===== config.mk =====
export PLATFORM = ihp-sg13g2
export DESIGN_NAME = if_stage
export DESIGN_NICKNAME = d
export VERILOG_FILES = /design/src/rtl/types.sv /design/src/rtl/if_fetch_buffer.sv /design/src/rtl/if_stage.sv
export SDC_FILE = /design/constraint.sdc
export NUM_CORES = 1
export LEC_CHECK = 0
export BUFFER_PORTS_ARGS = -buffer_cell sg13g2_buf_2
export CAP_MARGIN = 20
export CORE_ASPECT_RATIO = 0.5
export CORE_MARGIN = 35
export CORE_UTILIZATION = 40
export CTS_CLUSTER_SIZE = 8
export DETAILED_ROUTE_END_ITERATION = 8
export PLACE_DENSITY = 0.68
export SLEW_MARGIN = 5
export SYNTH_ARGS = -nofsm -noshare
export SYNTH_HDL_FRONTEND = slang
export SYNTH_SLANG_ARGS = --single-unit

===== constraint.sdc =====
create_clock -name clk -period 3.6 [get_ports clk]
set_input_delay 1.08 -clock clk [delete_from_list [all_inputs] [get_ports clk]]
set_output_delay 1.08 -clock clk [all_outputs]
set_load 0.02 [all_outputs]

===== src/rtl/types.sv =====
// Shared type package.
//   u32_t    : 32-bit machine word used for addresses and instruction words.
//   IA_RESET : default instruction address fetched first after reset.
package types;

    typedef logic [31:0] u32_t;

    localparam u32_t IA_RESET = 32'h0000_0000;

endpackage


===== src/rtl/if_fetch_buffer.sv =====
// Ring buffer between instruction memory and the IF/ID boundary.
// A slot is allocated (tagged with its ia+4) when a fetch is accepted, filled
// when the matching response returns, and freed when ID dequeues it.
// Ports:
//   clk, rst_n        : clock, asynchronous active-low reset
//   alloc             : fetch accepted; claim slot at alloc_ptr
//   alloc_ia_plus_4   : ia+4 of the accepted fetch
//   fill, fill_ir     : response for the oldest unfilled slot
//   deq               : ID consumes the head slot
//   flush             : redirect; empty the ring and rebase pointers on head
//   head_valid        : head slot is filled
//   head_ir           : head instruction, 0 when not valid
//   head_ia_plus_4    : head ia+4, 0 when not valid
//   filled_cnt        : number of filled slots
module if_fetch_buffer
    import types::*;
#(
    parameter  int unsigned DEPTH = 2,
    localparam int unsigned PW    = $clog2(DEPTH),
    localparam int unsigned CW    = $clog2(DEPTH + 1)
) (
    input  logic          clk,
    input  logic          rst_n,
    input  logic          alloc,
    input  u32_t          alloc_ia_plus_4,
    input  logic          fill,
    input  u32_t          fill_ir,
    input  logic          deq,
    input  logic          flush,
    output logic          head_valid,
    output u32_t          head_ir,
    output u32_t          head_ia_plus_4,
    output logic [CW-1:0] filled_cnt
);

    u32_t             ir_q     [DEPTH];
    u32_t             ir_d     [DEPTH];
    u32_t             iap4_q   [DEPTH];
    u32_t             iap4_d   [DEPTH];
    logic [DEPTH-1:0] filled_q, filled_d;
    logic [PW-1:0]    alloc_ptr_q, alloc_ptr_d;
    logic [PW-1:0]    fill_ptr_q, fill_ptr_d;
    logic [PW-1:0]    head_ptr_q, head_ptr_d;

    // Pointers wrap naturally because DEPTH is a power of two.
    always_comb begin
        ir_d        = ir_q;
        iap4_d      = iap4_q;
        filled_d    = filled_q;
        alloc_ptr_d = alloc_ptr_q;
        fill_ptr_d  = fill_ptr_q;
        head_ptr_d  = head_ptr_q;
        if (flush) begin
            filled_d    = '0;
            alloc_ptr_d = head_ptr_q;
            fill_ptr_d  = head_ptr_q;
        end else begin
            if (deq) begin
                filled_d[head_ptr_q] = 1'b0;
                head_ptr_d           = head_ptr_q + PW'(1);
            end
            // With a full ring, alloc may target the slot being dequeued;
            // both paths clear filled, so the order here is harmless.
            if (alloc) begin
                iap4_d[alloc_ptr_q]   = alloc_ia_plus_4;
                filled_d[alloc_ptr_q] = 1'b0;
                alloc_ptr_d           = alloc_ptr_q + PW'(1);
            end
            if (fill) begin
                ir_d[fill_ptr_q]     = fill_ir;
                filled_d[fill_ptr_q] = 1'b1;
                fill_ptr_d           = fill_ptr_q + PW'(1);
            end
        end
    end

    always_ff @(posedge clk or negedge rst_n) begin
        if (!rst_n) begin
            for (int i = 0; i < int'(DEPTH); i++) begin
                ir_q[i]   <= '0;
                iap4_q[i] <= '0;
            end
            filled_q    <= '0;
            alloc_ptr_q <= '0;
            fill_ptr_q  <= '0;
            head_ptr_q  <= '0;
        end else begin
            ir_q        <= ir_d;
            iap4_q      <= iap4_d;
            filled_q    <= filled_d;
            alloc_ptr_q <= alloc_ptr_d;
            fill_ptr_q  <= fill_ptr_d;
            head_ptr_q  <= head_ptr_d;
        end
    end

    always_comb begin
        filled_cnt = '0;
        for (int i = 0; i < int'(DEPTH); i++) begin
            filled_cnt = filled_cnt + CW'(filled_q[i]);
        end
    end

    assign head_valid     = filled_q[head_ptr_q];
    assign head_ir        = head_valid ? ir_q[head_ptr_q]   : '0;
    assign head_ia_plus_4 = head_valid ? iap4_q[head_ptr_q] : '0;

endmodule


===== src/rtl/if_stage.sv =====
// Instruction fetch stage. Issues word fetches, buffers returned instructions
// and presents them in order to the decode stage. Branch redirects flush the
// buffer; responses to fetches still in flight at a redirect are dropped.
// Ports:
//   clk, rst_n   : clock, asynchronous active-low reset
//   imem_req     : fetch request valid (independent of imem_ready)
//   imem_addr    : word-aligned fetch address, held until accepted
//   imem_ready   : memory accepts the request this cycle
//   imem_rvalid  : in-order response valid
//   imem_rdata   : instruction word
//   redirect     : EX branch taken; flush and refetch from redirect_ia
//   redirect_ia  : new fetch address, bits [1:0] ignored
//   stall        : ID holds the head instruction
//   ir           : head instruction (0 when not valid)
//   ia_plus_4    : head instruction address + 4 (0 when not valid)
//   valid        : head instruction present
module if_stage
    import types::*;
#(
    parameter u32_t        RESET_IA = IA_RESET,
    parameter int unsigned DEPTH    = 2
) (
    input  logic clk,
    input  logic rst_n,
    output logic imem_req,
    output u32_t imem_addr,
    input  logic imem_ready,
    input  logic imem_rvalid,
    input  u32_t imem_rdata,
    input  logic redirect,
    input  u32_t redirect_ia,
    input  logic stall,
    output u32_t ir,
    output u32_t ia_plus_4,
    output logic valid
);

    localparam int unsigned   CW      = $clog2(DEPTH + 1);
    localparam logic [CW-1:0] DEPTH_C = CW'(DEPTH);

    u32_t          ia_q, ia_d;
    logic [CW-1:0] alloc_cnt_q, alloc_cnt_d;
    logic [CW-1:0] discard_cnt_q, discard_cnt_d;
    logic [CW-1:0] filled_cnt;
    logic [CW-1:0] live_cnt;
    logic [CW-1:0] in_flight;
    logic          deq;
    logic          accept;
    logic          drop;
    logic          fill;
    u32_t          redirect_ia_w;
    u32_t          ia_next;

    assign redirect_ia_w = redirect_ia & 32'hFFFF_FFFC;
    assign ia_next       = ia_q + 32'd4;

    assign deq      = valid && !stall && !redirect;
    assign live_cnt = alloc_cnt_q - discard_cnt_q;

    // A dequeue this cycle frees a slot, so a full ring may still issue.
    // Gated by rst_n so the request drops as soon as reset asserts.
    assign imem_req  = rst_n && !redirect
                     && ((live_cnt < DEPTH_C) || deq)
                     && ((alloc_cnt_q < DEPTH_C) || deq);
    assign imem_addr = ia_q;
    assign accept    = imem_req && imem_ready;

    assign drop = imem_rvalid && !redirect && (discard_cnt_q != '0);
    assign fill = imem_rvalid && !redirect && (discard_cnt_q == '0);

    // alloc_cnt counts discard credits too, so this includes stale fetches.
    assign in_flight = alloc_cnt_q - filled_cnt;

    always_comb begin
        ia_d          = ia_q;
        alloc_cnt_d   = alloc_cnt_q;
        discard_cnt_d = discard_cnt_q;
        if (redirect) begin
            ia_d = redirect_ia_w;
            // Any response arriving during the redirect is lost with the flush.
            if (imem_rvalid && (in_flight != '0)) begin
                discard_cnt_d = in_flight - CW'(1);
            end else begin
                discard_cnt_d = in_flight;
            end
            // Outstanding stale responses keep their credit until they return.
            alloc_cnt_d = discard_cnt_d;
        end else begin
            if (accept) begin
                ia_d = ia_next;
            end
            if (drop) begin
                discard_cnt_d = discard_cnt_q - CW'(1);
            end
            alloc_cnt_d = alloc_cnt_q + CW'(accept) - CW'(deq) - CW'(drop);
        end
    end

    always_ff @(posedge clk or negedge rst_n) begin
        if (!rst_n) begin
            ia_q          <= RESET_IA;
            alloc_cnt_q   <= '0;
            discard_cnt_q <= '0;
        end else begin
            ia_q          <= ia_d;
            alloc_cnt_q   <= alloc_cnt_d;
            discard_cnt_q <= discard_cnt_d;
        end
    end

    if_fetch_buffer #(
        .DEPTH (DEPTH)
    ) u_buf (
        .clk             (clk),
        .rst_n           (rst_n),
        .alloc           (accept),
        .alloc_ia_plus_4 (ia_next),
        .fill            (fill),
        .fill_ir         (imem_rdata),
        .deq             (deq),
        .flush           (redirect),
        .head_valid      (valid),
        .head_ir         (ir),
        .head_ia_plus_4  (ia_plus_4),
        .filled_cnt      (filled_cnt)
    );

endmodule


==> out/summary.md, run 1 <==
Maximum operating frequency: 356 MHz. The total of hold buffers inserted after clock tree synthesis came out at 0. For this block, the routed nets add up to 37700 um of wire. The top cell family by delay on the critical path was buffers and inverters. In the final layout, the multi-input gates occupy 7100 um^2.

The logs give 7518 for the via total after detailed routing and 76400 um^2 for the total die area. The largest single stage delay on the critical path is 0.21 ns. The global-route congestion overflow total was 0. The slowest stage of the critical path belongs to the cell sg13g2_buf_1.

The setup path with the least slack is of type reg -> out. Post-CTS timing repair inserted 0 buffers for setup. Critical path endpoint category: an output port. From synthesis to final layout, the design area changed by 19.8%. The number of warnings issued by yosys was 1; the latest clock arrival within the worst-skew pair was 0.29 ns. Post-route fraction of the period consumed by the critical path: 78.1%.

Of all nets on the critical path, the largest fanout is 8. The sequential-to-total area share from yosys stat is 48.4%. The routed design could run at a clock period as short as 2.81 ns. The tools report the max-slew violation count as 0.

Buffers inserted during clock tree synthesis total 49. The floorplan die height was 214 um. TritonCTS built the clock tree.

The number of design rule violations left after detail routing was 0. The logs give 5 for the number of H-tree levels and 17 for the maximum number of pins on one net before global-route repair. The checks that failed: max-fanout violations. The logs give 974 for the number of cells produced by synthesis and 0 for the post-cts repair resize count. At the worst endpoint, the arrival time is 1.73 ns. Max-cap violations in this run came to 0. The first global-routing pass estimated 56200 um of wire. The worst setup path is launched from a register. The actual slew at the worst max-slew pin is 0.534 ns, and the combined flip-flop and latch cell area is 7990 um^2.

The detailed router finished its first iteration with 446 violations. In this run the worst hold path is classified as reg -> reg. After detailed routing, the number of vias per cell comes to 6.22. The diode insertion count for antenna repair is 0, and the placer congestion estimate is 0.505. The die width was 357 um. The logs give 814 um for the wire length on Metal4 and 6.33% for the global router's overall resource usage. The run finished, with violations left. The final layout net count was 1278. The worst setup skew after layout is 0.00917 ns, and the placement row count is 37. The initial utilization of the core area, before any placement, comes to 41.1%. The cell area that synthesis handed to floorplanning was 16500 um^2. In the final layout, the share of cells above drive strength 1 is 18.2%. The via count of the first global-routing pass is 7660, and the clock slew at the register clock pins of the worst setup and hold paths is 0.02 ns. After detailed routing, the average wire length per cell comes to 31.2 um.

The tree is rooted in a sg13g2_buf_16. Summed over its instances, the top area cell type makes up 48.4% of the synthesized netlist area. Setup repair after global routing left no endpoint under its margin.

Number of buffers added on ports: 161. The area of the placeable core was 40100 um^2. The count of buffer and inverter cells on the critical path is 6. The run gives 1.42 uW as the static leakage power. The count of inserted tapcells was 0. The cell taking the most area after synthesis was sg13g2_dfrbpq_1.

The placed wire-length estimate was 30000 um; the total routed wire length on the Metal2 layer was 23000 um. The power density over the cells was 393 nW/um^2. Cells fill 49.3% of the core in the end. The critical path goes through buf_1 > buf_1 > buf_1 > buf_1 > buf_1 > nor2b_1 > a21oi_1 > nor2_1 > buf_2. The filler cells instantiated in the layout total 2275.

In the detailed route, the total length drawn on Metal3 is 13900 um. Adding up every negative setup slack in the final design gives 0 ns. The most common cell type on the critical path is sg13g2_buf_1. The pre-antenna-repair detailed-routing pass consisted of 4 iterations.

For the number of max-fanout violations in the final report, the log shows 1. Sorting the synthesized cells by area gives the leading types as sg13g2_dfrbpq_1 48%, sg13g2_mux2_1 7.6%, sg13g2_a21oi_1 5.5%, sg13g2_nor2b_1 5.1%, sg13g2_nor2_1 4.7%. The worst register-to-register path begins at u_buf.filled_q[0].

The required time at the worst-slack endpoint is 2.52 ns. Counting flops and latches in the post-synthesis netlist gives 163. In this run the worst setup path begins at u_buf.head_ptr_q. For this design the top-level I/O count stands at 168. For the hold violation total from the final report, the log shows 0.

The tools report the maximum vdd ir drop as 8.55 mV. The tools report the number of library cell types mapped by synthesis as 35. The clock passes through at most 3 buffers. Setup violations remaining at the end of the flow were counted as 0. The worst slew margin relative to its limit is 78.7%, and the remaining number of nets flagged by the antenna check after routing is 0. A synthesized cell averages 17.0 um^2.

The number of antenna violations at the first check in global routing is 0. In the synthesized netlist the dominant register cell turns out to be sg13g2_dfrbpq_1. The worst hold path begins at u_buf.iap4_q[5]. Counting every sink on the clock net gives 163.
## state kept, by name, summed over array words and instances, names as in the netlist
name,count
u_buf.fill_ptr_q,1
u_buf.iap4_q,60
alloc_cnt_q,2
u_buf.ir_q,64
u_buf.head_ptr_q,1
imem_addr,30
u_buf.filled_q,2
discard_cnt_q,2
u_buf.alloc_ptr_q,1
## layer usage
| layer | part of all wire [%] | global-route usage [%] | up-vias |
|---|---|---|---|
| Metal1 | - | - | 3901 |
| Metal3 | 37 | 8.58 | 168 |
| Metal2 | 61 | 17.7 | 3449 |
| Metal4 | 2.2 | 0.0445 | 0 |
| Metal5 | 0 | 0 | - |
## per-stage QoR
step	cells	setup WS, ns	hold WS (ns)	area, um^2	power, uW
3_3_place_gp	1157	0.909	0.272	17500	5040
2_1_floorplan	977	0.888	0.263	16500	4690
5_1_grt	1209	0.594	0.291	19800	8100
4_1_cts	1209	0.738	0.284	19800	7810
3_5_place_dp	1157	0.907	0.278	17500	5100
6_report	1209	0.788	0.282	19800	7780
## worst register-to-register path, stage by stage (launching register included)
cell	delay [ns]
sg13g2_dfrbpq_1	0.18
sg13g2_nor2b_2	0.09
sg13g2_a21oi_2	0.12
sg13g2_buf_1	0.21
sg13g2_inv_4	0.06
sg13g2_and2_1	0.13
sg13g2_buf_1	0.14
sg13g2_o21ai_1	0.36
sg13g2_buf_1	0.26
sg13g2_buf_4	0.17
sg13g2_buf_1	0.16
sg13g2_or4_1	0.13
sg13g2_nand3_1	0.07
## where the power goes
part           internal [uW]  switching, uW
logic                    692            754
registers               3390            256
clock network           1970            719
total                   6050           1730
## path summary, 6_finish.rpt
path	end	slack, ns	cells after the start
worst max-delay path	ir[3]	0.79	9
worst min-delay path	u_buf.iap4_q[5]	0.28	2
worst max register to register	imem_addr[10]	1.40	12
worst min register to register	u_buf.iap4_q[5]	0.28	2
max in group asynchronous	imem_addr[10]	1.24	6
min in group asynchronous	u_buf.ir_q[0]	1.28	2
## cells in the final DEF, fill, tap and decap left out
| cell | netlist | layout |
|---|---|---|
| sg13g2_nand4_1 | 13 | 13 |
| sg13g2_nand2b_1 | 4 | 4 |
| sg13g2_or2_1 | 2 | 2 |
| sg13g2_a21oi_1 | 100 | 100 |
| sg13g2_inv_1 | 14 | 17 |
| sg13g2_or3_1 | 2 | 2 |
| sg13g2_inv_4 | 1 | 1 |
| sg13g2_nor2b_1 | 92 | 92 |
| sg13g2_a21oi_2 | 2 | 2 |
| sg13g2_nor2b_2 | 1 | 1 |
| sg13g2_o21ai_1 | 74 | 74 |
| sg13g2_nor2_1 | 106 | 106 |
| sg13g2_or4_1 | 24 | 24 |
| sg13g2_and2_1 | 12 | 12 |
| sg13g2_nand2_1 | 71 | 71 |
| sg13g2_buf_2 | 25 | 161 |
| sg13g2_and3_2 | 3 | 3 |
| sg13g2_a221oi_1 | 3 | 3 |
| sg13g2_a22oi_1 | 8 | 8 |
| sg13g2_nor3_2 | 1 | 1 |
| sg13g2_nor4_1 | 1 | 1 |
| sg13g2_nand3_1 | 48 | 48 |
| sg13g2_buf_16 | 4 | 49 |
| sg13g2_xnor2_1 | 21 | 21 |
| sg13g2_a21o_1 | 3 | 3 |
| sg13g2_mux2_1 | 69 | 69 |
| sg13g2_buf_4 | 11 | 2 |
| sg13g2_buf_1 | 40 | 117 |
| sg13g2_dfrbpq_1 | 163 | 163 |
| sg13g2_and4_1 | 7 | 7 |
| sg13g2_xor2_1 | 17 | 17 |
| sg13g2_and3_1 | 3 | 3 |
| sg13g2_nor3_1 | 8 | 8 |
| sg13g2_tielo | 1 | 4 |
## area by class of cell
type,instances,share of cell area (%)
clock buffers,49,11.2
clock inverters,3,0.0825
inverters,15,0.440
multi-input cells,695,35.9
flip-flops and latches,163,40.4
tie cells,4,0.147
repair buffers,280,11.8
## cell usage after synthesis, types with 8 or more instances
cell             number
sg13g2_a21oi_1      100
sg13g2_a22oi_1        8
sg13g2_and2_1        12
sg13g2_buf_1         40
sg13g2_buf_2         25
sg13g2_buf_4         11
sg13g2_buf_8         20
sg13g2_dfrbpq_1     163
sg13g2_inv_1         14
sg13g2_mux2_1        69
sg13g2_nand2_1       71
sg13g2_nand3_1       48
sg13g2_nand4_1       13
sg13g2_nor2_1       106
sg13g2_nor2b_1       92
sg13g2_nor3_1         8
sg13g2_o21ai_1       74
sg13g2_or4_1         24
sg13g2_xnor2_1       21
sg13g2_xor2_1        17
## cell families (layout without fill, tap and decap cells)
family | after synthesis | after routing | share of synthesized area (%)
AOI/OAI and AO/OA | 190 | 190 | 10.8
xor gates and xnor gates | 38 | 38 | 3.34
buffers and inverters | 115 | 347 | 8.58
DFF | 163 | 163 | 48.4
muxes | 69 | 69 | 7.58
other | 1 | 4 | 0.0440
and+or+nand+nor | 398 | 398 | 21.3
Note: power is estimated with default switching activity, not from simulation.
==> run 2, diff against run 1 <==
--- a/config.mk
+++ b/config.mk
@@ -5,6 +5,7 @@
 export SDC_FILE = /design/constraint.sdc
 export NUM_CORES = 1
 export LEC_CHECK = 0
+export ABC_AREA = 1
 export BUFFER_PORTS_ARGS = -buffer_cell sg13g2_buf_2
 export CAP_MARGIN = 20
 export CORE_ASPECT_RATIO = 0.5
@@ -12,7 +13,7 @@
 export CORE_UTILIZATION = 40
 export CTS_CLUSTER_SIZE = 8
 export DETAILED_ROUTE_END_ITERATION = 8
-export PLACE_DENSITY = 0.68
+export PLACE_DENSITY = 0.69
 export SLEW_MARGIN = 5
 export SYNTH_ARGS = -nofsm -noshare
 export SYNTH_HDL_FRONTEND = slang
==> constraint.sdc (replaced) <==
create_clock -name clk -period 2.89 [get_ports clk]
set_input_delay 0.867 -clock clk [delete_from_list [all_inputs] [get_ports clk]]
set_output_delay 0.867 -clock clk [all_outputs]
set_load 0.02 [all_outputs]
==> out/summary.md, run 2 <==
The flow ran to the end, but the final reports show violations. The checks that failed: max-fanout violations. The logs give 0 for the total of hold buffers inserted after clock tree synthesis and 3.13 ns for the required time at the worst-slack endpoint. After detailed routing, the number of vias per cell comes to 5.80. For the number of antenna violations at the first check in global routing, the log shows 0. The repair_antennas step left the layout with diodes totalling 0.

Of the total power, combinational logic draws 24.9%. The critical path is of the reg -> reg type. Of the total power, the clock network draws 25.6%. In the layout the commonest cells are 170 x sg13g2_buf_2, 163 x sg13g2_dfrbpq_1, 128 x sg13g2_nand2_1. Number of instances on the worst hold path: 2. Number of warnings issued by yosys: 1. The detail route stage leaves a number of antenna-violating nets equal to 0.

The logs give 0 for the number of design rule violations left after detail routing and 49 for the number of buffers created by CTS. The placer congestion estimate came out at 0.525. Counting along the longest clock path gives a buffer depth of 3. The H-tree was split into 5 levels. The launching point of the worst reg2reg path was imem_addr[3]. Global-route congestion overflow total: 0. Counting distinct cell types in the post-synthesis netlist gives 25.

The total routed wire length on the Metal2 layer is 20200 um, and the standard cell area after detailed placement is 16300 um^2. Entering global routing, the biggest net connects 17 pins. The hold violation total from the final report is 0.

The power density over the cells was 524 nW/um^2. For the worst-skew pair, the clock arrives at the later sink with an insertion delay of 0.37 ns. The run gives 937 as the number of cells produced by synthesis. Cell internal power was estimated by the tool at 6890 uW. The run gives 4 as the first-pass iteration count of the detailed router.

The count of endpoints failing setup in the final report was 0. The tools report the max-slew violation count as 0. Synthesized flop and latch total: 163. The accumulated negative setup slack came out at 0 ns.

The tools report the number of max-fanout violations in the final report as 1. Among all flip-flop cells after synthesis, the most frequent one is sg13g2_dfrbpq_1. The power after layout is 9370 uW, and the final period demand of the worst path is 2.70 ns.

Input and output buffers added on the ports amount to 161. For the via count of the first global-routing pass, the log shows 7233. The worst hold path belongs to the class reg -> reg. The final routed wire length divided by cell count came out at 28.0 um. For the global router's overall resource usage, the log shows 6.14%. Cell with the largest stage delay on the worst path: sg13g2_nand4_1. At the pin with the least slew margin, the transition time is 0.375 ns. In this run the power spent charging and discharging nets is 2480 uW. Largest register by flop count: u_buf.ir_q.

Leaving out fill and tap cells, the most frequent cell in the layout is sg13g2_buf_2. The clock slew at the register clock pins of the worst setup and hold paths is 0.03 ns, and the violation count after the first detailed-routing iteration is 325. TritonCTS built the clock tree. Maximum operating frequency: 370 MHz.

The post-synthesis area per instance was 15.5 um^2; the worst setup skew after layout was 0.00593 ns. The die is 339 um wide. Sorting the synthesized cells by area gives the leading types as sg13g2_dfrbpq_1 55%, sg13g2_a21oi_1 7.1%, sg13g2_o21ai_1 6.5%, sg13g2_nand2_1 6.4%, sg13g2_nor2_1 6.2%. The area fraction of the dominant cell type after synthesis came out at 55.0%. For this design, the sink count on the clock tree is 163. Along the worst path, the maximum fanout reaches 5. After the last flow step, the layout net total stands at 1274. In this run the critical register-to-register path is captured at u_buf.iap4_q[31].

In the synthesized netlist, the cells that appear most often are 163 x sg13g2_dfrbpq_1, 128 x sg13g2_nand2_1, 124 x sg13g2_nor2_1. The worst slack on hold paths came out at 0.284 ns. In this run the most critical hold path is launched from u_buf.ir_q[62]. The placed wire-length estimate is 26800 um, and the switching part of the total is 26.5%.

The worst setup path is captured at a register. The worst-case IR drop observed on VDD is 12.0 mV. After detailed routing, the Metal3 layer carries 13100 um of wire. The data arrival time of the critical path was 2.95 ns. The number of maximum-capacitance constraint violations is 0, and the setup slack on the worst flop-to-flop path is 0.19 ns.

The signal on the critical path passes through nand2_2 > nor3_2 > nand4_1 > nor3_2 > nand4_1 > buf_2 > nor3_2 > nand4_1 > buf_2 > nor3_2 > nand4_1 > buf_2 > nor3_2 > nand3_1 > nand3_1 > nand2_1. The run gives 85.1% as the worst slew margin relative to its limit. The worst hold endpoint was u_buf.ir_q[62]. In this run the static leakage power is 1.15 uW. For this configuration, the core starts out at a cell density of 42.0%.

The area added between synthesis and finish is 23.4%. The routed wire length is 33700 um, and the netlist area before placement is 14500 um^2. Summing all non-filler instances in the final layout gives an area of 17900 um^2. The type of origin of the critical path was a register. After detailed routing, the Metal4 layer carries 420 um of wire. For the worst flop-to-flop path, the logic depth is 16. Flip-flop count of the largest register after layout: 64. 168 I/O pins were placed. The ratio of cells with drive above 1 in the final layout was 19.0%. The run gives 55.0% as the sequential-to-total area share from yosys stat. The tools report the area of the placeable core as 34500 um^2. Measured along the y axis, the die boundary spans 205 um.

The worst path uses 93.5% of the clock period. Yosys instantiated no cell more often than sg13g2_dfrbpq_1. Across the placement rows, the number of tap cells is 0.

The tools report the cell at the root of the clock tree as sg13g2_buf_8. Of all cell types, the one taking the most synthesized area is sg13g2_dfrbpq_1. Total die area: 69400 um^2.

The final route contains 6988 vias. In this design, the critical path's most frequently occurring cell is sg13g2_nor3_2. The stage delay of the slowest cell on the critical path is 0.29 ns, and the placement row count is 34. The first global-routing pass estimated 50700 um of wire. Portion of total power attributed to sequential cells: 49.5%.
==> run 2: cell count changes in the layout (fill, tap and decap cells not counted), moves of 13 or more <==
cell / change
sg13g2_mux2_1: -61
sg13g2_inv_1: +60
sg13g2_nand2_1: +57
sg13g2_nor2b_1: -34
sg13g2_buf_16: -33
sg13g2_buf_8: +33
sg13g2_o21ai_1: +30
sg13g2_nand3_1: -24
sg13g2_or4_1: -23
sg13g2_nor2_1: +18
sg13g2_a21oi_1: +13
sg13g2_a22oi_1: +13
==> run 2: worst max path at each step <==
stage / start / endpoint / slack, ns / depth (start not counted)
after floorplan: imem_addr[2] / imem_addr[31] / 0.52 / 14
after global placement: imem_addr[3] / u_buf.iap4_q[31] / 0.14 / 13
after detailed placement: imem_addr[3] / u_buf.iap4_q[31] / -0.03 / 13
after CTS: imem_addr[3] / u_buf.iap4_q[31] / 0.07 / 14
after global routing: imem_addr[3] / u_buf.iap4_q[31] / -0.005 / 16
final: imem_addr[3] / u_buf.iap4_q[31] / 0.19 / 16
==> run 2: metrics by stage <==
step / utilization [%] / std cells / worst slack [ns]
after CTS: 51.7 / 1201 / 0.0655
after global placement: 47.3 / 1147 / 0.137
final: 51.8 / 1205 / 0.187
after floorplan: - / 940 / 0.520
after detailed placement: 47.3 / 1147 / -0.0348
after global routing: 51.8 / 1205 / -0.00453
==> run 2: layout make-up <==
class | instances | area [um^2]
multi-input combinational | 632 | 5610
sequential | 163 | 7990
tie | 4 | 29.0
inverter | 74 | 403
clock buffer | 49 | 1500
fill | 2008 | 16600
timing repair buffer | 280 | 2360
clock inverter | 3 | 16.3
==> run 2: repair_timing <==
action / CTS / global route
setup endpoints to repair: 9 / 15
gates resized for setup: 0 / 0
setup buffers: 2 / 4
pin swaps: 2 / 3
==> run 2: critical path: cells and delay by family (launching register included) <==
family	cells	cell delay (ns)
and+or+nand+nor	13	1.99
DFF	1	0.22
buffers and inverters	3	0.36
==> run 2: kinds of logic after synthesis <==
| kind of cell | Yosys count | share of synthesized area, % |
|---|---|---|
| AO/OA/AOI/OAI | 241 | 15.4 |
| other | 1 | 0.0500 |
| XOR/XNOR | 27 | 2.70 |
| AND/OR/NAND/NOR | 356 | 19.5 |
| flip-flops | 163 | 55.0 |
| multiplexers | 8 | 1.00 |
| buffers and inverters | 141 | 6.25 |
==> run 2: per-layer routing <==
| metal | part of all wire, % | track usage [%] | vias up |
|---|---|---|---|
| Metal1 | - | - | 3702 |
| Metal5 | 0.015 | 0 | - |
| Metal4 | 1.2 | 0.0544 | 2 |
| Metal3 | 39 | 9.13 | 87 |
| Metal2 | 60 | 16.1 | 3197 |
==> run 2: power groups by stage <==
stage                     combinational [uW]  clock [uW]  sequential, uW
after global placement                  2320           0            4630
after floorplan                         1510           0            4600
after detailed placement                2370           0            4660
after global routing                    2630        2530            4700
after CTS                               2380        2430            4640
final                                   2330        2400            4640
